--- src/rtl/mdc_delay_commutator_pkg.sv ---
// Shared types and constants for the 32-point MDC FFT delay-commutator stages.
package mdc_delay_commutator_pkg;

  localparam int unsigned SAMPLE_W   = 9;
  localparam int unsigned FFT_POINTS = 32;
  localparam int unsigned NUM_STAGES = 5;

  localparam logic MODE_REORDER = 1'b0;
  localparam logic MODE_BYPASS  = 1'b1;

  typedef struct packed {
    logic signed [SAMPLE_W-1:0] re;
    logic signed [SAMPLE_W-1:0] im;
  } cplx_t;

  // Stage 1 delays by 16, halving each stage down to 1 at stage 5.
  function automatic int unsigned stage_depth(input int unsigned stage);
    return FFT_POINTS >> stage;
  endfunction

  // Sample counter spans one 2*DEPTH block; never narrower than one bit.
  function automatic int unsigned cnt_width(input int unsigned depth);
    return (depth <= 1) ? 1 : $clog2(2 * depth);
  endfunction

endpackage

--- src/rtl/mdc_delay_line.sv ---
// Enabled shift register delaying a complex sample by DEPTH accepted samples.
module mdc_delay_line #(
  parameter int unsigned WIDTH = 9,
  parameter int unsigned DEPTH = 8
) (
  input  logic               clk,
  input  logic               rst,
  input  logic               en,
  input  logic [2*WIDTH-1:0] din,
  output logic [2*WIDTH-1:0] dout
);

  localparam int unsigned DATA_W = 2 * WIDTH;

  logic [DEPTH-1:0][DATA_W-1:0] taps;

  always_ff @(posedge clk or posedge rst) begin
    if (rst) begin
      taps <= '0;
    end else if (en) begin
      taps[0] <= din;
      for (int unsigned i = 1; i < DEPTH; i++) begin
        taps[i] <= taps[i-1];
      end
    end
  end

  assign dout = taps[DEPTH-1];

endmodule

--- src/rtl/mdc_delay_commutator.sv ---
// Delay-switch-delay reorder unit between two MDC FFT butterfly stages,
// with its own sample counter, fill tracking and a registered bypass path.
module mdc_delay_commutator
  import mdc_delay_commutator_pkg::*;
#(
  parameter int unsigned WIDTH = SAMPLE_W,
  parameter int unsigned DEPTH = 8
) (
  input  logic             clk,
  input  logic             rst,
  input  logic             mode,
  input  logic             in_valid,
  input  logic [WIDTH-1:0] in_up_re,
  input  logic [WIDTH-1:0] in_up_im,
  input  logic [WIDTH-1:0] in_low_re,
  input  logic [WIDTH-1:0] in_low_im,
  output logic             out_valid,
  output logic [WIDTH-1:0] out_up_re,
  output logic [WIDTH-1:0] out_up_im,
  output logic [WIDTH-1:0] out_low_re,
  output logic [WIDTH-1:0] out_low_im
);

  localparam int unsigned CNT_W  = cnt_width(DEPTH);
  localparam int unsigned FILL_W = $clog2(DEPTH + 1);

  typedef struct packed {
    logic [WIDTH-1:0] re;
    logic [WIDTH-1:0] im;
  } sample_t;

  logic             mode_q;
  logic [CNT_W-1:0] cnt_q;
  logic [FILL_W-1:0] fill_q;

  logic              mode_chg_c;
  logic [CNT_W-1:0]  cnt_cur_c;
  logic [FILL_W-1:0] fill_cur_c;
  logic              shift_en_c;
  logic              swap_c;
  sample_t           up_c;
  sample_t           low_c;
  sample_t           pre_out_c;
  sample_t           post_out_c;
  sample_t           p_c;
  sample_t           q_c;

  // A mode change restarts sample numbering on this very edge.
  assign mode_chg_c = (mode != mode_q);
  assign cnt_cur_c  = mode_chg_c ? '0 : cnt_q;
  assign fill_cur_c = mode_chg_c ? '0 : fill_q;
  assign shift_en_c = in_valid && (mode == MODE_REORDER);
  assign swap_c     = cnt_cur_c[CNT_W-1];

  assign up_c  = '{re: in_up_re,  im: in_up_im};
  assign low_c = '{re: in_low_re, im: in_low_im};

  // Path swap between the two delay lines.
  assign p_c = swap_c ? pre_out_c : up_c;
  assign q_c = swap_c ? up_c      : pre_out_c;

  mdc_delay_line #(.WIDTH(WIDTH), .DEPTH(DEPTH)) u_pre_delay (
    .clk  (clk),
    .rst  (rst),
    .en   (shift_en_c),
    .din  (low_c),
    .dout (pre_out_c)
  );

  mdc_delay_line #(.WIDTH(WIDTH), .DEPTH(DEPTH)) u_post_delay (
    .clk  (clk),
    .rst  (rst),
    .en   (shift_en_c),
    .din  (p_c),
    .dout (post_out_c)
  );

  // Counter, fill tracking and output register.
  always_ff @(posedge clk or posedge rst) begin
    if (rst) begin
      mode_q     <= MODE_REORDER;
      cnt_q      <= '0;
      fill_q     <= '0;
      out_valid  <= 1'b0;
      out_up_re  <= '0;
      out_up_im  <= '0;
      out_low_re <= '0;
      out_low_im <= '0;
    end else begin
      mode_q    <= mode;
      out_valid <= 1'b0;
      if (mode == MODE_BYPASS) begin
        cnt_q     <= '0;
        fill_q    <= '0;
        out_valid <= in_valid;
        if (in_valid) begin
          out_up_re  <= in_up_re;
          out_up_im  <= in_up_im;
          out_low_re <= in_low_re;
          out_low_im <= in_low_im;
        end
      end else begin
        cnt_q  <= cnt_cur_c;
        fill_q <= fill_cur_c;
        if (in_valid) begin
          cnt_q     <= cnt_cur_c + CNT_W'(1);
          out_valid <= (fill_cur_c == FILL_W'(DEPTH));
          if (fill_cur_c != FILL_W'(DEPTH)) begin
            fill_q <= fill_cur_c + FILL_W'(1);
          end
          {out_up_re, out_up_im}   <= post_out_c;
          {out_low_re, out_low_im} <= q_c;
        end
      end
    end
  end

endmodule

--- config.mk ---
export PLATFORM = ihp-sg13g2
export DESIGN_NAME = mdc_delay_commutator
export DESIGN_NICKNAME = d
export VERILOG_FILES = /design/src/rtl/mdc_delay_commutator_pkg.sv /design/src/rtl/mdc_delay_line.sv /design/src/rtl/mdc_delay_commutator.sv
export SDC_FILE = /design/constraint.sdc
export NUM_CORES = 1
export LEC_CHECK = 0
export BUFFER_PORTS_ARGS = -buffer_cell sg13g2_buf_2
export CAP_MARGIN = 20
export CORE_ASPECT_RATIO = 0.8
export CORE_MARGIN = 22
export CORE_UTILIZATION = 46
export DETAILED_ROUTE_END_ITERATION = 12
export PLACE_DENSITY = 0.66
export SYNTH_ARGS = -nofsm -noshare
export SYNTH_HDL_FRONTEND = slang
export SYNTH_SLANG_ARGS = --single-unit
export TNS_END_PERCENT = 5
--- constraint.sdc ---
create_clock -name clk -period 9.1 [get_ports clk]
set_input_delay 0.455 -clock clk [delete_from_list [all_inputs] [get_ports clk]]
set_output_delay 0.455 -clock clk [all_outputs]
set_load 0.1 [all_outputs]
* Word level (Yosys, flattened, before mapping) *
Index checks and enable logic that the tools add are counted.

word-level totals
  register bits after elaboration = 334
  latch bits = 0
  RAM bits = 0
  memory bits (read-only) = 0
  bits of input ports = 40
  output and inout bits = 37
  word-level logic and storage cells = 54
  memories kept = 0

operators by class
  add/sub/neg operators = 2
  multipliers = 0
  div/mod/pow operators = 0
  magnitude comparators = 0
  equality and inequality tests = 3
  shift-type cells = 0
  mux-type cells = 23
  bitwise logic cells = 1
  reduce and logical (&&, ||, !) cells = 1

operators by type and width
  kind                                           number
  two-way mux 9 bit                              12
  two-way mux 18 bit                             2
  two-way mux 4 bit                              7
  adder 4 x 1 -> 4 bit (second input constant)   2
  == test 4 bit (second input constant)          1
  inequality test 4 bit (second input constant)  1
  two-way mux 1 bit                              2
  logical AND 1 bit                              1
  inequality test 1 bit                          1
  NOT 1 bit                                      1

* Depth between registers and ports, before layout *
Gate-level depths: netlist (run 1).

  word-level depth = 6
  mapped depth = 6
  gate-level depth less buffers = 3

* By module *
A second synthesis (run 1) with hierarchy kept.

unflattened totals
  cells, all modules = 916
  area, all modules = 25279.4 µm²

by module, submodules not included
  module                instances  cells each  area an instance (µm²)  sequential area each (µm²)
  mdc_delay_line        2          323         10362.0                 7054.4
  mdc_delay_commutator  1          270         4555.3                  2253.5

* Worst setup path before layout (run 1) *
No wires, ideal clock.

  path type = input -> register
  from = input port mode
  to = register u_post_delay.taps, in the netlist u_post_delay.dout[0]
  library setup time = 0.118 ns
  data arrival time = 1.030 ns
  required time = 8.982 ns
  setup slack = 7.952 ns
  cell stages on the path = 6
  path buffers = 4
  cells stage by stage = buf_8 -> nand2b_1 -> buf_8 -> buf_16 -> buf_16 -> mux2_1

between the ends
  longest elaborated chain between the ends = 2

ends and longest elaborated chain
  element                        RTL line                    text
  start, declared                mdc_delay_commutator.sv:11  input logic mode,
  NOT 1 bit                      mdc_delay_commutator.sv:52  assign shift_en_c = in_valid && (mode == MODE_REORDER);
  logical AND 1 bit              mdc_delay_commutator.sv:52
  end signal, assigned by index  mdc_delay_line.sv:23        taps[i] <= taps[i-1];
  end, declared                  mdc_delay_line.sv:15        logic [DEPTH-1:0][DATA_W-1:0] taps;

No other way between the ends.
A chain may end at the register's enable or synchronous reset.

==> results.yml, run 1 <==
status:
  status: "completed"
critical_path:
  critPathTopFamily: "buffers and inverters"
  critical_path.cell_chain: "buf_2 > inv_1 > buf_1 > buf_1 > buf_1 > buf_1 > buf_1 > buf_1 > buf_1 > buf_1 > buf_1"
  cp_num_buf_inv: 11
  worst_setup_path_end_kind: "async pin"
  critPathLaunchType: "primary input"
  ff2ff_path_depth: 4
  required_ps: 9230
  critPathMaxFanout: 8
  slowest_delay_ps: 240
  arrival_ps: 2590
  cpMostUsedCell: "buf_1"
  critPathKind: "in -> async"
  cp_slowest_cell: "buf_1"
  cp.depth: 11
cts:
  cts.sinks: 334
  numCtsBuffers: 51
  cts.reportedPaths.clkPinSlew_ps: 30
  root_buffer: "buf_8"
  h-tree-depth: 3
  cts_setup_buffers: 0
  clock_path_buffers: 3
  cts_tree: "built"
  cts_resized: 0
  holdBufCountCts: 0
  clock_latency_ps: 310
grt:
  grt_start_max_net_pins: 9
  grt_usage_pct: 6.29
  antenna_found_initial: 0
  grt_pass1_vias: 8799
  grt_overflow: 0
  grt_pass1_wl_um: 59300
layout:
  area_growth_pct: 10.6
  final_cells: 1170
  n_fill_cell: 2818
  fin_nets: 1205
  final_layout_size_suffix_gt1_share_pct: 11.6
  design_area_um2: 28300
  antenna_cells: 0
  regArea_um2: 16400
  multi_input_area_um2: 7670
yosys:
  synth_warnings: 1
  synthesis.area_per_instance_um2: 26.6
  syn-cell-area_um2: 25600
  yosysUniqueCellTypes: 26
  synth_area_leaders: "dfrbpq_1, mux2_1, buf_16"
  synth.net_count: 1002
  yosysTopAreaCellShare_pct: 64.0
  ys_ff_latch: 334
  synth_ff_type: "dfrbpq_1"
  yosysSeqAreaShare_pct: 64.0
  synthCells: 962
  yosysTopAreaCell: "dfrbpq_1"
route:
  routed_wl_um: 37200
  vias: 7677
  first_pass_iters: 4
  top_layer: "Metal4"
  drtIter0Drc: 287
  routedWlPerCell_um: 31.8
  wl_metal2_um: 19300
  vias_per_cell: 6.56
  drtAntennaViolNets: 0
  drc: 0
  metal3_length_um: 17700
  wl_metal4_um: 280
floorplanning:
  die_y_um: 255
  rows: 55
  ios: 77
  start_util_pct: 46.7
  die_area_um2: 78400
  coreArea_um2: 54800
  taps: 0
  die_w_um: 308
placed_design:
  dp_hpwl_um: 27600
  pre_cts_ws_ps: 6250
  dpl_cell_area_um2: 25900
  io_buffer_count: 76
  gp_congestion: 0.499
  dp.cells: 1112
sta:
  slew_violations: 0
  skew_ps: 9.16
  hold_violations: 0
  tns_ps: 0
  setup_violations: 0
  drv_fanout: 0
  fin_ws_ps: 6640
  min_period_ps: 2460
  timing.slew.headroom_pct: 90.1
  finalCritPeriodShare_pct: 27.0
  rsz0062_at_grt: "no"
  fmax_mhz: 407
  worst_slew_pin_slew_ps: 247
power_and_ir_drop:
  powerDensity_nw_per_um2: 166
  ir_drop_mv: 1.43
  p_leak_nw: 1880
hold_path:
  hold_class: "reg -> reg"
  holdPathStages: 2
flow_run:
  maxCapViolations: 0
-- cells in the mapped netlist (all sizes together), types with 19 or more instances --
cell type / n
a21oi: 37
nand4: 38
nand3: 38
nor2: 26
mux2: 288
nand2: 20
inv: 22
buf: 68
o21ai: 19
dfrbpq: 334
-- worst reg2reg max path: stages, from the launching register on --
cell and delay (ps):
dfrbpq_1 250, nor2b_1 260, buf_1 270, mux2_1 250, a21o_1 140
-- logic make-up after synthesis --
family	count (synthesis)	share of synthesized area (%)
AND/OR/NAND/NOR	166	6.12
XOR/XNOR	9	0.511
flip-flops	334	64.0
buffers and inverters	90	6.00
multiplexers	288	20.4
AO/OA/AOI/OAI	75	2.94
-- metal layers --
layer,vias to the layer above,GRT usage [%]
Metal3,38,10.8
Metal1,4088,-
Metal4,0,0.0382
Metal2,3551,14.7
Metal5,-,0
-- sequential cells by signal (all words and copies together) (netlist names) --
register,flops
u_post_delay.taps,126
u_pre_delay.taps,126
u_post_delay.dout,18
u_pre_delay.dout,18
out_low_im,9
out_low_re,9
out_up_im,9
out_up_re,9
cnt_q,4
fill_q,4
mode_q,1
out_valid,1
-- placed cells by master, fill, tap and decap left out, types with 3 or more instances in the layout --
master and instances:
buf_16 48, nor2_1 26, mux2_1 288, buf_1 142, buf_2 76, o21ai_1 19
nand3b_1 18, a21oi_1 37, nand2b_1 3, nand3_1 38, and2_1 18, buf_8 9
inv_1 21, a21o_1 18, nand2_1 20, xor2_1 7, dfrbpq_1 334, nand4_1 38
-- final cells by class --
cell class | instances | share of cell area (%)
clock inverter | 1 | 0.0257
sequential | 334 | 57.9
clock buffer | 57 | 8.45
timing repair buffer | 218 | 6.08
inverter | 22 | 0.430
multi-input combinational | 538 | 27.1
-- path summary, 6_finish.rpt --
check                              from                     to  slack (ps)
min reg2reg                out_up_im[1]           out_up_im[1]         290
min                        out_up_im[1]           out_up_im[1]         290
min in group asynchronous           rst  u_post_delay.taps[39]         470
max in group clk                   mode  u_post_delay.taps[48]        7000
max                                 rst  u_post_delay.taps[84]        6640
max reg2reg                    cnt_q[3]          out_low_im[8]        7800
-- power by group --
part / switching (mW) / internal, mW
sequential: 0.183 / 2.68
clock: 0.417 / 0.835
combinational: 0.271 / 0.301
total: 0.872 / 3.82
-- metrics by stage --
stage          total power [mW]  hold slack [ps]  utilization [%]
6_report                   4.69              294             51.6
5_1_grt                    4.85              310             51.6
4_1_cts                    4.72              297             51.6
3_5_place_dp               3.46              288             47.2
3_3_place_gp               3.46              285             47.2
2_1_floorplan              3.35              298                -
No activity file was read; power rests on OpenSTA's default activity.
==> run 2, diff against run 1 <==
--- a/config.mk
+++ b/config.mk
@@ -11,7 +11,7 @@
 export CORE_MARGIN = 22
 export CORE_UTILIZATION = 46
 export DETAILED_ROUTE_END_ITERATION = 12
-export PLACE_DENSITY = 0.66
+export PLACE_DENSITY = 0.68
 export SYNTH_ARGS = -nofsm -noshare
 export SYNTH_HDL_FRONTEND = slang
 export SYNTH_SLANG_ARGS = --single-unit
==> constraint.sdc (replaced) <==
create_clock -name clk -period 2 [get_ports clk]
set_input_delay 0.1 -clock clk [delete_from_list [all_inputs] [get_ports clk]]
set_output_delay 0.1 -clock clk [all_outputs]
set_load 0.1 [all_outputs]
==> results.yml, run 2 (synthesis results as in run 1) <==
status:
  status: "completed"
route:
  drtAntennaViolNets: 0
  first_pass_iters: 4
  routedWlPerCell_um: 31.8
  vias_per_cell: 6.44
  drtIter0Drc: 242
  vias: 7783
  drc: 0
  routed_wl_um: 38400
sta:
  skew_ps: 8.98
  timing.slew.headroom_pct: 90.4
  finalCritPeriodShare_pct: 58.2
  slew_violations: 0
  drv_fanout: 0
  fin_ws_ps: 837
  hold_slack_ps: 49.5
  setup_violations: 0
  worst_slew_pin_slew_ps: 242
  tns_ps: 0
  min_period_ps: 1160
  rsz0062_at_grt: "no"
  hold_violations: 0
  fmax_mhz: 860
placed_design:
  io_buffer_count: 76
  dpl_cell_area_um2: 26100
  dp.cells: 1133
  gp_congestion: 0.503
  dp_hpwl_um: 28700
  pre_cts_ws_ps: 522
cts:
  clock_latency_ps: 320
  cts_setup_buffers: 0
  cts.sinks: 334
  holdBufCountCts: 18
  h-tree-depth: 3
  clock_path_buffers: 3
  cts_resized: 0
  numCtsBuffers: 51
  root_buffer: "buf_8"
  cts_tree: "built"
  cts.reportedPaths.clkPinSlew_ps: 30
grt:
  grt_pass1_vias: 8819
  grt_start_max_net_pins: 9
  antenna_found_initial: 0
  grt_overflow: 0
  grt_pass1_wl_um: 60300
  grt_usage_pct: 6.45
power_and_ir_drop:
  p_leak_nw: 1860
  p_int_mw: 17.4
  swShare_pct: 18.7
  ir_drop_mv: 8.51
  clockPowerShare_pct: 26.7
  power_frac_comb_pct: 12.1
  power.total_mw: 21.4
  p_seq_share_pct: 61.2
  powerDensity_nw_per_um2: 744
  switching_power_mw: 3.99
floorplanning:
  ios: 77
  die_w_um: 308
  start_util_pct: 46.7
  die_area_um2: 78400
  taps: 0
  die_y_um: 255
  rows: 55
  coreArea_um2: 54800
critical_path:
  critPathMaxFanout: 8
  critPathKind: "reg -> reg"
  critPathLaunchType: "flop"
  worst_setup_path_end_kind: "flop"
  arrival_ps: 1360
  required_ps: 2200
hold_path:
  hold_class: "in -> reg"
layout:
  final_layout_size_suffix_gt1_share_pct: 12.1
  design_area_um2: 28800
  layout_common_cells: "dfrbpq_1, mux2_1, buf_1, buf_2, buf_16"
  fin_nets: 1244
  antenna_cells: 0
  final_common_cell: "dfrbpq_1"
  final_cells: 1209
  top_regs: "u_post_delay.taps: 126 flops, u_pre_delay.taps: 126 flops"
  final_util_pct: 52.5
  area_growth_pct: 12.5
flow_run:
  maxCapViolations: 0
-- run 2: final timing paths --
| check | to | slack [ps] | from | cells after the start |
|---|---|---|---|---|
| max | out_low_im[7] | 840 | cnt_q[3] | 4 |
| min | u_post_delay.taps[14] | 50 | in_up_re[5] | 3 |
| max reg2reg | out_low_im[7] | 840 | cnt_q[3] | 4 |
| min reg2reg | out_up_re[7] | 290 | out_up_re[7] | 2 |
| max in group asynchronous | u_pre_delay.taps[53] | 1210 | rst | 5 |
| min in group asynchronous | fill_q[3] | 160 | rst | 3 |
-- run 2: area by class of cell --
cell class,instances,area (um2)
fill,2783,26000
multi-input combinational,538,7670
clock buffer,57,2390
sequential,334,16400
clock inverter,1,7.26
inverter,22,127
timing repair buffer,257,2210
-- run 2: routing by layer --
metal	track usage (%)	wire, um
Metal5	0	0
Metal4	0.0218	268
Metal3	11.2	18200
Metal2	15.0	20000
-- run 2: power groups by stage --
stage / Combinational (mW) / Sequential, mW / Clock [mW]
finish: 2.60 / 13.1 / 5.72
floorplan: 1.69 / 13.4 / 0
detailed placement: 2.60 / 13.2 / 0
CTS: 2.63 / 13.1 / 5.78
global placement: 2.55 / 13.2 / 0
global route: 2.83 / 13.3 / 5.99
-- run 2: worst max-delay path: stages (launching register included) --
cell	delay (ps)
dfrbpq_1	230
nor2b_1	220
buf_1	260
mux2_1	230
a21o_1	120
